===== src/rtl/bram_vid_pkg.sv =====
// Shared types and constants for the framebuffer scan-address path.
// Frame geometry values are defaults; the helpers give per-instance values.
package bram_vid_pkg;

    typedef enum logic [1:0] {
        WAIT_VS = 2'd0,
        VBLANK  = 2'd1,
        ACTIVE  = 2'd2,
        HBLANK  = 2'd3
    } scan_state_t;

    localparam int HSIZE_DEF    = 640;
    localparam int VSIZE_DEF    = 480;
    localparam int FRAME_PIX    = HSIZE_DEF * VSIZE_DEF;
    localparam int LAST_ROW_OFF = (VSIZE_DEF - 1) * HSIZE_DEF;

    // Sync level meaning "active" for the common active-low timing generators.
    localparam bit SYNC_ACTIVE_LOW = 1'b0;

    function automatic int last_row_off(input int hsize, input int vsize);
        return (vsize - 1) * hsize;
    endfunction

    function automatic logic sync_active(input logic level, input logic pol);
        return level == pol;
    endfunction

endpackage


===== src/rtl/vid_sync_edge.sv =====
// Registers VSYNC/HSYNC/DE once, normalises sync polarity to active-high,
// and derives frame-start and DE-rise events from the registered copies.
module vid_sync_edge
    import bram_vid_pkg::*;
#(
    parameter bit SYNC_POL = SYNC_ACTIVE_LOW
) (
    input  logic CLK,
    input  logic RESET_N,
    input  logic VSYNC,
    input  logic HSYNC,
    input  logic DE,
    output logic vs_act,
    output logic hs_act,
    output logic de_lvl,
    output logic frame_start,
    output logic de_rise
);

    logic s_vs, s_hs, s_de;
    logic d_vs, d_de;

    always_ff @(posedge CLK or negedge RESET_N) begin
        if (!RESET_N) begin
            s_vs <= 1'b0;
            s_hs <= 1'b0;
            s_de <= 1'b0;
            d_vs <= 1'b0;
            d_de <= 1'b0;
        end else begin
            s_vs <= sync_active(VSYNC, SYNC_POL);
            s_hs <= sync_active(HSYNC, SYNC_POL);
            s_de <= DE;
            d_vs <= s_vs;
            d_de <= s_de;
        end
    end

    assign vs_act      = s_vs;
    assign hs_act      = s_hs;
    assign de_lvl      = s_de;
    // Frame starts when VSYNC leaves its active level.
    assign frame_start = d_vs & ~s_vs;
    assign de_rise     = s_de & ~d_de;

endmodule


===== src/rtl/bram_scan_addr_gen.sv =====
// Framebuffer read-address generator: sync/DE in, mirrored linear BRAM
// address out, with frame-latched modes and sticky overrun detection.
module bram_scan_addr_gen
    import bram_vid_pkg::*;
#(
    parameter int HSIZE    = 640,
    parameter int VSIZE    = 480,
    parameter int ADDR_W   = 19,
    parameter int SYNC_POL = 0
) (
    input  logic              CLK,
    input  logic              RESET_N,
    input  logic              VSYNC,
    input  logic              HSYNC,
    input  logic              DE,
    input  logic              FLIP_H,
    input  logic              FLIP_V,
    input  logic [ADDR_W-1:0] BASE_ADDR,
    output logic [ADDR_W-1:0] BRAM_ADDR,
    output logic              BRAM_EN,
    output logic [13:0]       PIX_X,
    output logic [13:0]       PIX_Y,
    output logic              FRAME_START,
    output logic              ERR_OVR
);

    localparam logic [ADDR_W-1:0] ROW_STEP = ADDR_W'(HSIZE);
    localparam logic [ADDR_W-1:0] ROW_LAST = ADDR_W'(last_row_off(HSIZE, VSIZE));
    localparam logic [13:0]       H_END    = 14'(HSIZE);
    localparam logic [13:0]       H_LAST   = 14'(HSIZE - 1);
    localparam logic [13:0]       V_END    = 14'(VSIZE);

    logic vs_act, hs_act, de_lvl, frame_start, de_rise;

    vid_sync_edge #(.SYNC_POL(SYNC_POL != 0)) u_sync (
        .CLK         (CLK),
        .RESET_N     (RESET_N),
        .VSYNC       (VSYNC),
        .HSYNC       (HSYNC),
        .DE          (DE),
        .vs_act      (vs_act),
        .hs_act      (hs_act),
        .de_lvl      (de_lvl),
        .frame_start (frame_start),
        .de_rise     (de_rise)
    );

    scan_state_t       state, state_nxt;
    logic              flip_h_q, flip_v_q;
    logic [ADDR_W-1:0] base_q, row_off;
    logic [13:0]       pix_x, pix_y;
    logic              rd, line_end, set_err;
    logic [ADDR_W-1:0] col, rd_addr;

    always_comb begin
        state_nxt = state;
        rd        = 1'b0;
        line_end  = 1'b0;
        set_err   = 1'b0;
        if (frame_start) begin
            state_nxt = VBLANK;
        end else begin
            case (state)
                VBLANK, HBLANK: begin
                    if (de_rise) begin
                        if (pix_y == V_END) begin
                            set_err = 1'b1;
                        end else begin
                            state_nxt = ACTIVE;
                            rd        = 1'b1;
                        end
                    end
                end
                ACTIVE: begin
                    if (vs_act) begin
                        state_nxt = WAIT_VS;
                        set_err   = 1'b1;
                    end else if (hs_act || !de_lvl) begin
                        // HSYNC inside active video closes the line early.
                        state_nxt = HBLANK;
                        line_end  = 1'b1;
                        set_err   = hs_act;
                    end else if (pix_x == H_END) begin
                        set_err = 1'b1;
                    end else begin
                        rd = 1'b1;
                    end
                end
                default: ;
            endcase
        end
    end

    assign col     = flip_h_q ? ADDR_W'(H_LAST - pix_x) : ADDR_W'(pix_x);
    assign rd_addr = base_q + row_off + col;

    always_ff @(posedge CLK or negedge RESET_N) begin
        if (!RESET_N) begin
            state       <= WAIT_VS;
            flip_h_q    <= 1'b0;
            flip_v_q    <= 1'b0;
            base_q      <= '0;
            row_off     <= '0;
            pix_x       <= '0;
            pix_y       <= '0;
            ERR_OVR     <= 1'b0;
            FRAME_START <= 1'b0;
            BRAM_EN     <= 1'b0;
            BRAM_ADDR   <= '0;
        end else begin
            state       <= state_nxt;
            FRAME_START <= frame_start;
            BRAM_EN     <= rd;
            if (rd)
                BRAM_ADDR <= rd_addr;
            if (frame_start) begin
                flip_h_q <= FLIP_H;
                flip_v_q <= FLIP_V;
                base_q   <= BASE_ADDR;
                row_off  <= FLIP_V ? ROW_LAST : '0;
                pix_x    <= '0;
                pix_y    <= '0;
                ERR_OVR  <= 1'b0;
            end else begin
                if (set_err)
                    ERR_OVR <= 1'b1;
                if (rd)
                    pix_x <= pix_x + 14'd1;
                if (line_end) begin
                    pix_x   <= '0;
                    pix_y   <= pix_y + 14'd1;
                    row_off <= flip_v_q ? row_off - ROW_STEP : row_off + ROW_STEP;
                end
            end
        end
    end

    assign PIX_X = pix_x;
    assign PIX_Y = pix_y;

endmodule

===== config.mk =====
export PLATFORM = ihp-sg13g2
export DESIGN_NAME = bram_scan_addr_gen
export DESIGN_NICKNAME = d
export VERILOG_FILES = /design/src/rtl/bram_vid_pkg.sv /design/src/rtl/vid_sync_edge.sv /design/src/rtl/bram_scan_addr_gen.sv
export SDC_FILE = /design/constraint.sdc
export NUM_CORES = 1
export LEC_CHECK = 0
export BUFFER_PORTS_ARGS = -buffer_cell sg13g2_buf_2
export CAP_MARGIN = 20
export CORE_MARGIN = 24
export CORE_UTILIZATION = 40
export CTS_CLUSTER_DIAMETER = 30
export CTS_CLUSTER_SIZE = 7
export DETAILED_ROUTE_END_ITERATION = 10
export GPL_TIMING_DRIVEN = 1
export PLACE_DENSITY = 0.68
export SYNTH_ARGS = -nofsm -noshare
export SYNTH_HDL_FRONTEND = slang
export SYNTH_SLANG_ARGS = --single-unit
export TNS_END_PERCENT = 30

===== constraint.sdc =====
create_clock -name CLK -period 2.35 [get_ports CLK]
set_input_delay 0.47 -clock CLK [delete_from_list [all_inputs] [get_ports CLK]]
set_output_delay 0.47 -clock CLK [all_outputs]
set_load 0.005 [all_outputs]

[Word-level counts from Yosys, hierarchy flattened]
Index checks and enable logic that the tools add are counted.
Word-level totals
  output and inout port bits: 50
  logic and storage cells: 81
  flip-flop bits (word level): 97
Cells by class
  bitwise logic cells: 6
  multiplexer cells: 36
  reductions and logical operators: 8
  equality and inequality tests: 8
  add/subtract/negate cells: 7
Operators by type and width (number)
  2-to-1 mux 19 bit: 5
  2-to-1 mux 14 bit: 5
  adder 19 bit: 2
  adder 14 x 1 -> 14 bit (second input constant): 2
  adder 19 x 10 -> 19 bit (second input constant): 1
  subtractor 19 x 10 -> 19 bit (second input constant): 1
  2-to-1 mux 1 bit: 18
  subtractor 10 x 14 -> 15 bit (first input constant): 1
  equality test 14 x 10 -> 1 bit (second input constant): 1
  equality test 14 x 9 -> 1 bit (second input constant): 1
  2-to-1 mux 2 bit: 5
  != test 3 bit (second input constant): 2
  nonzero test 3 bit: 2
  equality test 2 bit (second input constant): 2
  != test 4 x 3 -> 1 bit (second input constant): 1
  inverter 1 bit: 4
  case mux 1 bit (2 select lines): 2
  case mux 2 bit (2 select lines): 1
  AND reduction 4 bit: 1
  nonzero test 2 bit: 2
  AND 1 bit: 2
  equality test 2 x 1 -> 1 bit (second input constant): 1
  OR reduction 2 bit: 1
  logical NOT 1 bit: 1
  logical OR 1 bit: 1

[Depth between registers and ports, before layout]
Gate-level depths: netlist (run 1).
  word-level depth: 9
  depth in mapped cells: 17

[By module]
From an unflattened synthesis (run 1), not the netlist that was laid out.
Unflattened totals
  cell total of the unflattened synthesis: 787
  area total of the unflattened synthesis: 11521.0 um^2
By module, submodules not included
  bram_scan_addr_gen: sequential area each 4164.0 um^2, instances 1, cells each 778, area an instance 11239.8 um^2
  vid_sync_edge: sequential area each 244.9 um^2, instances 1, cells each 9, area an instance 281.2 um^2

[Worst setup path after synthesis (run 1)]
OpenSTA, ideal clock, no wires.
  kind: register to register
  start: register pix_x[4] (netlist: PIX_X[4])
  end: register BRAM_ADDR[16]
  data arrival time: 2.013 ns
  setup time: 0.120 ns
  cell stages (with the launch flop): 16
  required time: 2.230 ns
  path slack: 0.216 ns
  period minus slack after synthesis: 2.134 ns
  cell sequence: dfrbpq_1 > buf_16 > xnor2_1 > mux2_1 > a22oi_1 > nand4_1 > nand3_1 > a221oi_1 > nand2b_2 > nand3_1 > buf_4 > a21o_2 > nor3_2 > a22oi_1 > a221oi_1 > nand3b_1
On the way
  longest elaborated chain between the ends: 6
RTL lines
  from (decl): RTL line bram_scan_addr_gen.sv:51  | logic [13:0] pix_x, pix_y;
  from (signal assigned): RTL line bram_scan_addr_gen.sv:128  | pix_x <= pix_x + 14'd1;
  parallel branches: the longest is 6 deep, another holds adder 19 bit
  to (signal assigned): RTL line bram_scan_addr_gen.sv:115  | BRAM_ADDR <= rd_addr;
  to (decl): RTL line bram_scan_addr_gen.sv:19  | output logic [ADDR_W-1:0] BRAM_ADDR,
Parallel ways; which one is timed is not known.
A chain may end at the register's enable or synchronous reset.

[Worst setup path after layout (run 1)]
Same ends and word-level chain as after synthesis.

==> results of run 1 <==
==> registers in the layout, summed over array words and instances (netlist names) <==
signal,cells
BRAM_ADDR,19
base_q,19
PIX_X,14
PIX_Y,14
row_off,12
state,2
BRAM_EN,1
ERR_OVR,1
FRAME_START,1
flip_h_q,1
flip_v_q,1
u_sync.d_de,1
u_sync.d_vs,1
u_sync.de_lvl,1
u_sync.hs_act,1
u_sync.vs_act,1
==> per-layer routing <==
layer | GRT usage | wire length [um]
Metal4 | 0 | 416
Metal2 | 0.157 | 12300
Metal5 | 0 | 0
Metal3 | 0.113 | 11000
==> worst max-delay path, delay by kind of cell, from the launching register on <==
kind	cells	cell delay, ps
AO/OA/AOI/OAI	6	880
AND/OR/NAND/NOR	6	670
buffers and inverters	2	240
flip-flops	1	190
XOR/XNOR	1	170
==> stage by stage <==
| stage | utilization | worst slack, ps | hold slack (ps) | instance area (sq um) | power [W] |
|---|---|---|---|---|---|
| after global routing | 0.466 | -69.6 | 235 | 13200 | 0.00549 |
| after global placement | 0.431 | 106 | 213 | 12200 | 0.00369 |
| after CTS | 0.459 | 61.2 | 226 | 13000 | 0.00522 |
| after detailed placement | 0.431 | 40.5 | 212 | 12200 | 0.00370 |
| after floorplan | - | 216 | 203 | 11600 | 0.00334 |
| final | 0.466 | 87.8 | 224 | 13200 | 0.00523 |
==> power groups by stage <==
stage / clock network (W) / registers, W / logic [W]
6_report: 0.00151 / 0.00252 / 0.00120
5_1_grt: 0.00160 / 0.00255 / 0.00134
4_1_cts: 0.00153 / 0.00253 / 0.00116
3_5_place_dp: 0 / 0.00254 / 0.00116
3_3_place_gp: 0 / 0.00254 / 0.00115
2_1_floorplan: 0 / 0.00248 / 0.000858
==> worst min path at each step <==
stage / startpoint / endpoint / cells after the start
2_1_floorplan: u_sync.vs_act / u_sync.d_vs / 0
3_3_place_gp: u_sync.vs_act / u_sync.d_vs / 0
3_5_place_dp: u_sync.vs_act / u_sync.d_vs / 0
4_1_cts: u_sync.vs_act / u_sync.d_vs / 0
5_1_grt: DE / u_sync.de_lvl / 1
6_report: u_sync.vs_act / u_sync.d_vs / 0
==> kinds of logic after synthesis <==
logic type                Yosys count  synth area share
DFF                                90             0.379
AOI/OAI and AO/OA                 170             0.147
xor gates and xnor gates           88             0.110
and+or+nand+nor                   339             0.256
muxes                              24            0.0375
buffers and inverters              98            0.0703
==> repair_timing <==
item,in CTS,in global routing
hold buffers,0,0
setup buffers,0,20
resized for setup,0,17
setup endpoints to repair,0,7
==> placed cells by master, fill, tap and decap left out, types with 2 or more instances in the layout <==
cell type	Yosys	routed
a21o_1	15	14
a21o_2	1	2
a21oi_1	56	55
a21oi_2	2	3
a221oi_1	13	13
a22oi_1	15	15
and2_1	18	17
and3_1	8	8
and3_2	4	4
and4_1	4	3
buf_1	51	82
buf_16	1	16
buf_2	6	86
buf_8	4	3
dfrbpq_1	90	85
dfrbpq_2	0	5
inv_1	29	35
mux2_1	24	24
nand2_1	92	92
nand2b_1	14	14
nand3_1	29	29
nand3b_1	8	8
nand4_1	16	16
nor2_1	83	83
nor2b_1	14	14
nor3_1	18	18
nor3_2	2	2
nor4_1	6	6
o21ai_1	68	68
or2_1	8	8
or3_1	8	8
or4_1	3	3
xnor2_1	66	66
xor2_1	22	22
==> cell type report <==
class                      count  area [sq um]
clock inverter                 6          32.7
inverter                      30           165
multi-input combinational    621          6410
sequential                    90          4420
timing repair buffer         171          1440
fill                        1716         15100
clock buffer                  17           749
==> qor.csv, run 1 <==
metric,value,unit
CTS root buf,buf_8,
Die Wd,218,um
post-synthesis sequential area ratio,0.379,
switching power,0.00126,W
"Distinct cells, synth",39,
"top cells by area, synth","dfrbpq_1, xnor2_1, nand2_1, o21ai_1, nor2_1",
final hold vios,0,
drc violations,0,
Mapped Nets,835,
Register-to-Register Path Depth,15,
Worst-path clk slew,30,ps
dpl cells,893,
outcome,"finished, violations left",
vias in the first global route,5823,
CTS tree,done,
crit start category,flop,
Via Count,5812,
RSZ-0062 raised after global routing,yes,
port buffer count,75,
"non-filler cells, final",935,
Worst setup startpoint,PIX_X[4],
most frequent CP cell,a221oi_1,
CP max stage cell,a221oi_1,
Routed WL,23700,um
Sw Ratio,0.241,
top cell type's share of synthesized area,0.379,
Highest Clock Rate,442,MHz
# setup viols final,0,
ys flop type,dfrbpq_1,
max-fanout violation count,1,
Mapped Area,11600,sq um
largest area contributor in the netlist,dfrbpq_1,
largest net degree at the start of global routing,17,
Syn Area/Cell,14.4,sq um
Worst-Margin Slew,392,ps
combinational power share,0.229,
"FF+latch count, synth",90,
power density over cell area,396,nW/um^2
GRT overflow,0,
Tapcells,0,
detailed router's first-iteration violation count,329,
period utilisation layout,0.963,
antenna violations before repair,0,
Lkg Pwr,1010,nW
nets@finish,957,
HPWL Detailed,18500,um
clock latency on the worst-skew pair,300,ps
Crit Path Category,flop to flop,
max-cap violations,0,
crit path DAT,2440,ps
Gate Count Post-Synth,809,
drt wl/cell,25.4,um
GPL Wtd Cong,0.512,
sequential share of power,0.482,
clock network fraction of total power,0.289,
worst path cell trace,"xnor2_1, buf_1, o21ai_1, or2_1, a21o_1, nand3_1, a221oi_1, buf_2, nand4_1, and4_1, a21o_2, nor2_2, a221oi_1, a221oi_1, nand3b_1",
core area,28300,sq um
Inserted Diodes,0,
slowest cell delay on critical path,200,ps
HP Class,flop to flop,
Internal Power,0.00397,W
gr usage total,0.0664,
total CTS buffers,17,
CTS sink cnt,90,
Setup TNS,0,ps
Critical R2R Capture,BRAM_ADDR[16],
most frequent cell after synthesis,nand2_1,
CP endpoint kind,flop,
Die Y,218,um
CP required,2530,ps
failing checks,fanout limit,
Initial Util,0.410,
most frequent cells after synthesis,"nand2_1, dfrbpq_1, nor2_1, o21ai_1, xnor2_1",
minimum clock period,2260,ps
Fin Clk Skew,6.40,ps
first-pass GRT wire length,37200,um
Die ar.,47700,sq um
H-tree depth,4,
clock buffer depth,2,
Layout Area Growth over Synthesis,13.7,%
R2R Setup Slk,90,ps
crit-path max FO,5,
vias per cell,6.22,
fin. max-slew vios,0,
cell row count,44,
Pre-Repair DR Iteration Count,4,
I/O Pins,76,
Routed Antenna Nets,0,
maximum vdd drop,0.00847,V
relative slew slack,0.844,
Yosys warnings,1,
end of the critical path,BRAM_ADDR[16],
Crit Reg-Reg Startpoint,PIX_X[4],
share of cells above drive strength 1,0.138,
(Power assumes the default switching activity.)
==> run 2, diff against run 1 <==
Clock period 2.35 ns to 2.7 ns, I/O delays scaled along.
==> run 2 against run 1 <==
Effect of this change:
- the flow still finishes with violations (fanout limit)
- non-clock buffer count decreased by 31
- clock power decreased by 13%
- fmax decreased by 9.4%
- hold slack got worse by 1.4 ps
- highest routed layer is now Metal5
- final cell count decreased by 3.3%
- combinational power decreased by 17%
- first-iteration DRC count decreased by 11%
- largest power group unchanged
- critical path depth increased by 1
==> qor.csv, run 2 (synthesis results as in run 1) <==
metric,value,unit,change
HP Class,flop to flop,,
Pre-Repair DR Iteration Count,4,,unchanged
GRT overflow,0,,unchanged
Via Count,5726,,-1.5%
Lkg Pwr,1030,nW,+1.5%
Die ar.,47700,sq um,unchanged
minimum clock period,2500,ps,+234 ps
cell row count,44,,unchanged
Inserted Diodes,0,,unchanged
gr busiest metal,Metal2,,
Worst-Margin Slew,367,ps,-25.2 ps
Routed WL,22900,um,-3.5%
Layout Area Growth over Synthesis,11.2,%,
port buffer count,75,,unchanged
post-layout instance area,12900,sq um,-2.2%
placed cell area,12100,sq um,-0.88%
crit start category,flop,,
detailed router's first-iteration violation count,294,,-11%
most frequent CP cell,a221oi_1,,
clock latency on the worst-skew pair,300,ps,about the same
CP endpoint kind,flop,,
FF/Latch Area,4410,sq um,-0.21%
Setup TNS,0,ps,unchanged
power density over cell area,348,nW/um^2,-12%
core area,28300,sq um,unchanged
total CTS buffers,17,,unchanged
GRT Metal4 Usage,0,,unchanged
# setup viols final,0,,unchanged
Metal3 Use GR,0.112,,-0.00108
Fin Clk Skew,8.93,ps,+2.53 ps
area of the multi-input gates,6400,sq um,-0.11%
drc violations,0,,unchanged
period utilisation layout,0.924,,-0.0382
"non-filler cells, final",904,,-3.3%
crit path DAT,2670,ps,+230 ps
vias per cell,6.33,,+1.9%
CTS root buf,buf_8,,
worst path cell trace,"buf_4, inv_2, buf_1, o21ai_1, nand2_2, a221oi_1, nand3b_1, nand2b_1, and2_1, nand3_1, buf_4, a21o_2, nor2_2, a221oi_1, a221oi_1, nand3b_1",,
nets@finish,926,,-3.2%
RSZ-0062 raised after global routing,no,,
gr usage total,0.0651,,-0.00133
antenna violations before repair,0,,unchanged
maximum vdd drop,0.00663,V,-22%
max-fanout violation count,1,,unchanged
HPWL Detailed,18200,um,-1.3%
CTS tree,done,,
Routed Antenna Nets,0,,unchanged
outcome,"finished, violations left",,
failing checks,fanout limit,,
fill cell count,1728,,+0.70%
Die Y,218,um,unchanged
crit-path max FO,8,,+3
CP top delay family,compound AO/OA/AOI/OAI gates,,
drt wl/cell,25.3,um,-0.20%
slowest cell delay on critical path,270,ps,+70 ps
fin. max-slew vios,0,,unchanged
GRT Metal2 Usage,0.152,,-0.00469
Worst-path clk slew,30,ps,about the same
hold_buf cts,0,,unchanged
I/O Pins,76,,unchanged
Initial Util,0.410,,unchanged
CTS sink cnt,90,,unchanged
biggest regs,"BRAM_ADDR x19, base_q x19",,
"commonest non-fill, non-tap cell in the layout",nand2_1,,
clock buffer depth,2,,unchanged
Highest Clock Rate,401,MHz,-9.4%
Die Wd,218,um,unchanged
first-pass GRT wire length,36500,um,-1.7%
H-tree depth,4,,unchanged
max-cap violations,0,,unchanged
CP required,2880,ps,+350 ps
largest net degree at the start of global routing,17,,unchanged
vias in the first global route,5797,,-0.45%
CP max stage cell,dfrbpq_1,,
relative slew slack,0.854,,+0.0100
final hold vios,0,,unchanged
dpl cells,879,,-1.6%
GPL Wtd Cong,0.510,,-0.39%
share of cells above drive strength 1,0.121,,-0.0174
Buf/Inv on CP,4,,+2
most frequent cells in the layout,"nand2_1, dfrbpq_1, nor2_1",,
Crit Path Category,flop to flop,,
Tapcells,0,,unchanged
## run 2: changes by cell type in the layout (fill, tap and decap cells not counted), moves of 2 or more
cell      previous run  this run
buf_2               86        75
buf_8                3         1
buf_1               82        63
dfrbpq_2             5         0
dfrbpq_1            85        90
## run 2: routing by layer
metal / vias to the layer above / wire length [um]
Metal1: 3000 / -
Metal2: 2616 / 11700
Metal3: 106 / 10700
Metal4: 4 / 426
Metal5: - / 10
## run 2: path summary, 6_finish.rpt
| check | from | to | slack, ps | cells after the start |
|---|---|---|---|---|
| min | u_sync.vs_act | u_sync.d_vs | 220 | 0 |
| min in group asynchronous | RESET_N | PIX_Y[8] | 470 | 1 |
| max | flip_h_q | BRAM_ADDR[16] | 200 | 16 |
| min reg2reg | u_sync.vs_act | u_sync.d_vs | 220 | 0 |
| max reg2reg | flip_h_q | BRAM_ADDR[16] | 200 | 16 |
| max in group asynchronous | RESET_N | base_q[1] | 1470 | 4 |
## run 2: cell type report
type,instances,share of cell area
clock inverters,6,0.00253
inverters,30,0.0128
clock buffers,17,0.0580
repair buffers,140,0.0903
flip-flops and latches,90,0.341
multi-input cells,621,0.495
## run 2: what timing repair did
action | in CTS | in global routing
setup buffers | 0 | 2
gates resized for setup | 0 | 1
endpoints found under the setup margin | 0 | 2
## run 2: worst register-to-register path: stages, from the launching register on
cell      delay (ps)
dfrbpq_1         270
buf_4            170
inv_2             60
buf_1            110
o21ai_1          190
nand2_2          130
a221oi_1         230
nand3b_1         200
nand2b_1         120
and2_1           110
nand3_1           70
buf_4            110
a21o_2           140
nor2_2            50
a221oi_1         180
a221oi_1         130
nand3b_1         120
## run 2: per-stage QoR
| step | worst slack, ps | power [W] | utilization | hold slack (ps) |
|---|---|---|---|---|
| 3_3_place_gp | 298 | 0.00319 | 0.428 | 219 |
| 2_1_floorplan | 566 | 0.00291 | - | 203 |
| 4_1_cts | 191 | 0.00453 | 0.455 | 226 |
| 5_1_grt | 18.5 | 0.00473 | 0.456 | 235 |
| 3_5_place_dp | 211 | 0.00321 | 0.428 | 218 |
| 6_report | 204 | 0.00450 | 0.456 | 222 |
## run 2: power by group
part / switching, W / internal, W
sequential: 0.000113 / 0.00208
clock: 0.000417 / 0.000893
combinational: 0.000546 / 0.000451
total: 0.00108 / 0.00343
==> run 3, diff against run 2 <==
Settings changed: CORE_MARGIN 24 to 20, SLEW_MARGIN from default to 20, SYNTH_HIERARCHICAL from default to 1.
==> run 3 against run 2 <==
Effect of this change:
- the run still ends with fanout limit unresolved
- area after synthesis decreased by 0.87%
- sequential power about the same
- global-route usage increased by 0.28 points
- largest cell class unchanged
- highest routed layer is now Metal4
==> qor.csv, run 3 <==
metric,value,unit,change
Critical R2R Capture,BRAM_ADDR[16],,
I/O Pins,76,,unchanged
Mapped Area,11500,sq um,-0.87%
most frequent cell after synthesis,nor2_1,,
post-layout instance area,13000,sq um,+0.56%
clock buffer depth,2,,unchanged
relative slew slack,0.850,,-0.00358
Via Count,5422,,-5.3%
cell row count,44,,unchanged
outcome,"finished, violations left",,
"commonest non-fill, non-tap cell in the layout",nor2_1,,
worst path cell trace,"buf_1, nor2b_1, nand2_1, a21o_1, a22oi_1, nand2b_1, a221oi_1, or4_1, a22oi_1, buf_1, buf_1, a21oi_1, o21ai_1, o21ai_1, a21o_1",,
GRT Metal2 Usage,0.161,,+0.00888
GPL Wtd Cong,0.523,,+2.6%
Inserted Diodes,0,,unchanged
hold_buf cts,0,,unchanged
Lkg Pwr,1010,nW,-1.4%
Routed Antenna Nets,0,,unchanged
Pre-Repair DR Iteration Count,4,,unchanged
vias in the first global route,5626,,-2.9%
largest area contributor in the netlist,dfrbpq_1,,
GRT Metal4 Usage,0,,unchanged
Die Y,210,um,-4.0%
CTS sink cnt,90,,unchanged
Crit Reg-Reg Startpoint,flip_h_q,,
Metal4 routed WL,348,um,-18%
Die ar.,44000,sq um,-7.8%
Yosys warnings,4,,+3
gr busiest metal,Metal2,,
routed wl Metal3,10500,um,-2.6%
gr usage total,0.0679,,+0.00285
biggest regs,"BRAM_ADDR x19, base_q x19",,
Routed Metal2 length,11000,um,-5.9%
"top cells by area, synth","dfrbpq_1, xnor2_1, nor2_1, o21ai_1, nand2_1",,
Crit Path Category,flop to flop,,
final hold slack,235,ps,+12.5 ps
nets@finish,925,,-0.11%
GRT overflow,0,,unchanged
minimum clock period,2470,ps,-22.8 ps
Initial Util,0.409,,-0.00128
CP max stage cell,or4_1,,
CTS root buf,buf_8,,
Worst-Margin Slew,376,ps,+8.98 ps
final hold vios,0,,unchanged
HP Class,flop to flop,,
HPWL Detailed,17300,um,-5.1%
"Distinct cells, synth",38,,-2.6%
Die Wd,210,um,-4.0%
CP endpoint kind,flop,,
CTS tree,done,,
crit start category,flop,,
Register-to-Register Path Depth,15,,-1
max-cap violations,0,,unchanged
# setup viols final,0,,unchanged
slowest cell delay on critical path,290,ps,+20 ps
Fin Clk Skew,5.94,ps,-2.98 ps
Layout Area Growth over Synthesis,12.8,%,
R2R Setup Slk,230,ps,+20 ps
placed cell area,12100,sq um,+0.22%
ys flop type,dfrbpq_1,,
port buffer count,75,,unchanged
hold path start,u_sync/de_lvl,,
antenna violations before repair,0,,unchanged
core area,28200,sq um,-0.56%
Gate Count Post-Synth,787,,-2.7%
H-tree depth,4,,unchanged
Worst Hold Path EP,u_sync/d_de,,
drc violations,0,,unchanged
most frequent CP cell,buf_1,,
Routed WL,21800,um,-4.6%
most frequent cells after synthesis,"nor2_1, dfrbpq_1, nand2_1, o21ai_1, xnor2_1",,
"FF+latch count, synth",90,,unchanged
drt wl/cell,24.2,um,-4.5%
post-synthesis sequential area ratio,0.383,,+0.00334
Syn Area/Cell,14.6,sq um,+1.9%
largest net degree at the start of global routing,17,,unchanged
crit path DAT,2660,ps,about the same
period utilisation layout,0.916,,-0.00845
vias per cell,6.00,,-5.2%
total CTS buffers,17,,unchanged
Worst-path clk slew,30,ps,about the same
CP required,2880,ps,about the same
detailed router's first-iteration violation count,314,,+6.8%
Metal3 Use GR,0.115,,+0.00326
maximum vdd drop,0.00632,V,-4.6%
power density over cell area,340,nW/um^2,-2.3%
first-pass GRT wire length,35300,um,-3.4%
top cell type's share of synthesized area,0.383,,+0.00334
Highest Clock Rate,404,MHz,+0.92%
Mapped Nets,813,,-2.6%
fin. max-slew vios,0,,unchanged
share of cells above drive strength 1,0.124,,+0.00346
Worst setup startpoint,flip_h_q,,
max-fanout violation count,1,,unchanged
Tapcells,0,,unchanged
clock latency on the worst-skew pair,300,ps,about the same
crit-path max FO,8,,unchanged
failing checks,fanout limit,,
worst hold stages,0,,unchanged
most frequent cells in the layout,"nor2_1, dfrbpq_1, buf_2",,
run 3: changes by cell type after synthesis, moves of 6 or more:
cell / previous run / this run
buf_4: 6 / 12
xor2_1: 22 / 30
nor2b_1: 14 / 20
nand2_1: 92 / 74
a21oi_1: 56 / 47
nand4_1: 16 / 9
and2_1: 18 / 24
buf_1: 51 / 43
nor2_1: 83 / 94
nand3_1: 29 / 22
run 3: repair_timing:
item,4_1_cts,5_1_grt
setup endpoints to repair,0,5
setup buffers,0,8
resized for setup,0,1
run 3: area by class of cell:
| class | count | area [sq um] |
|---|---|---|
| Multi-Input combinational cell | 601 | 6310 |
| Fill cell | 1712 | 15200 |
| Timing Repair Buffer | 160 | 1320 |
| Inverter | 29 | 167 |
| Clock inverter | 6 | 32.7 |
| Clock buffer | 17 | 749 |
| Sequential cell | 90 | 4410 |
run 3: stage by stage:
stage	TNS, ps	instances	setup WS [ps]	power (W)	utilization
after floorplan	0	787	401	0.00284	-
after global placement	0	872	192	0.00311	0.431
after detailed placement	0	872	126	0.00312	0.431
after CTS	0	895	118	0.00446	0.459
after global routing	-3.48	903	-3.48	0.00465	0.461
final	0	903	227	0.00442	0.461
run 3: routing by layer:
metal | part of all wire | up-vias
Metal1 | - | 2946
Metal2 | 0.50 | 2415
Metal3 | 0.48 | 61
Metal4 | 0.016 | 0
Metal5 | 0 | -
run 3: worst max-delay path, delay by kind of cell, from the launching register on:
| family | cells | cell delay (ps) |
|---|---|---|
| flops | 1 | 270 |
| simple gates | 4 | 730 |
| buf+inv | 3 | 510 |
| compound gates | 8 | 820 |
run 3: worst max-delay path by stage:
| stage | end | slack, ps |
|---|---|---|
| 2_1_floorplan | BRAM_ADDR[15] | 400 |
| 3_3_place_gp | BRAM_ADDR[18] | 190 |
| 3_5_place_dp | BRAM_ADDR[18] | 130 |
| 4_1_cts | BRAM_ADDR[18] | 120 |
| 5_1_grt | BRAM_ADDR[16] | -3 |
| 6_report | BRAM_ADDR[16] | 230 |
run 3: kinds of logic (layout without fill, tap and decap cells):
group / Yosys count / count (layout) / share of synthesized area
DFF: 90 / 90 / 0.383
muxes: 30 / 30 / 0.0490
xor gates and xnor gates: 95 / 95 / 0.120
and+or+nand+nor: 321 / 321 / 0.243
buffers and inverters: 96 / 212 / 0.0699
AOI/OAI and AO/OA: 155 / 155 / 0.136
run 3: power by group:
part | internal, W | switching, W
Combinational | 0.000429 | 0.000488
Sequential | 0.00207 | 0.000114
Clock | 0.000893 | 0.000426
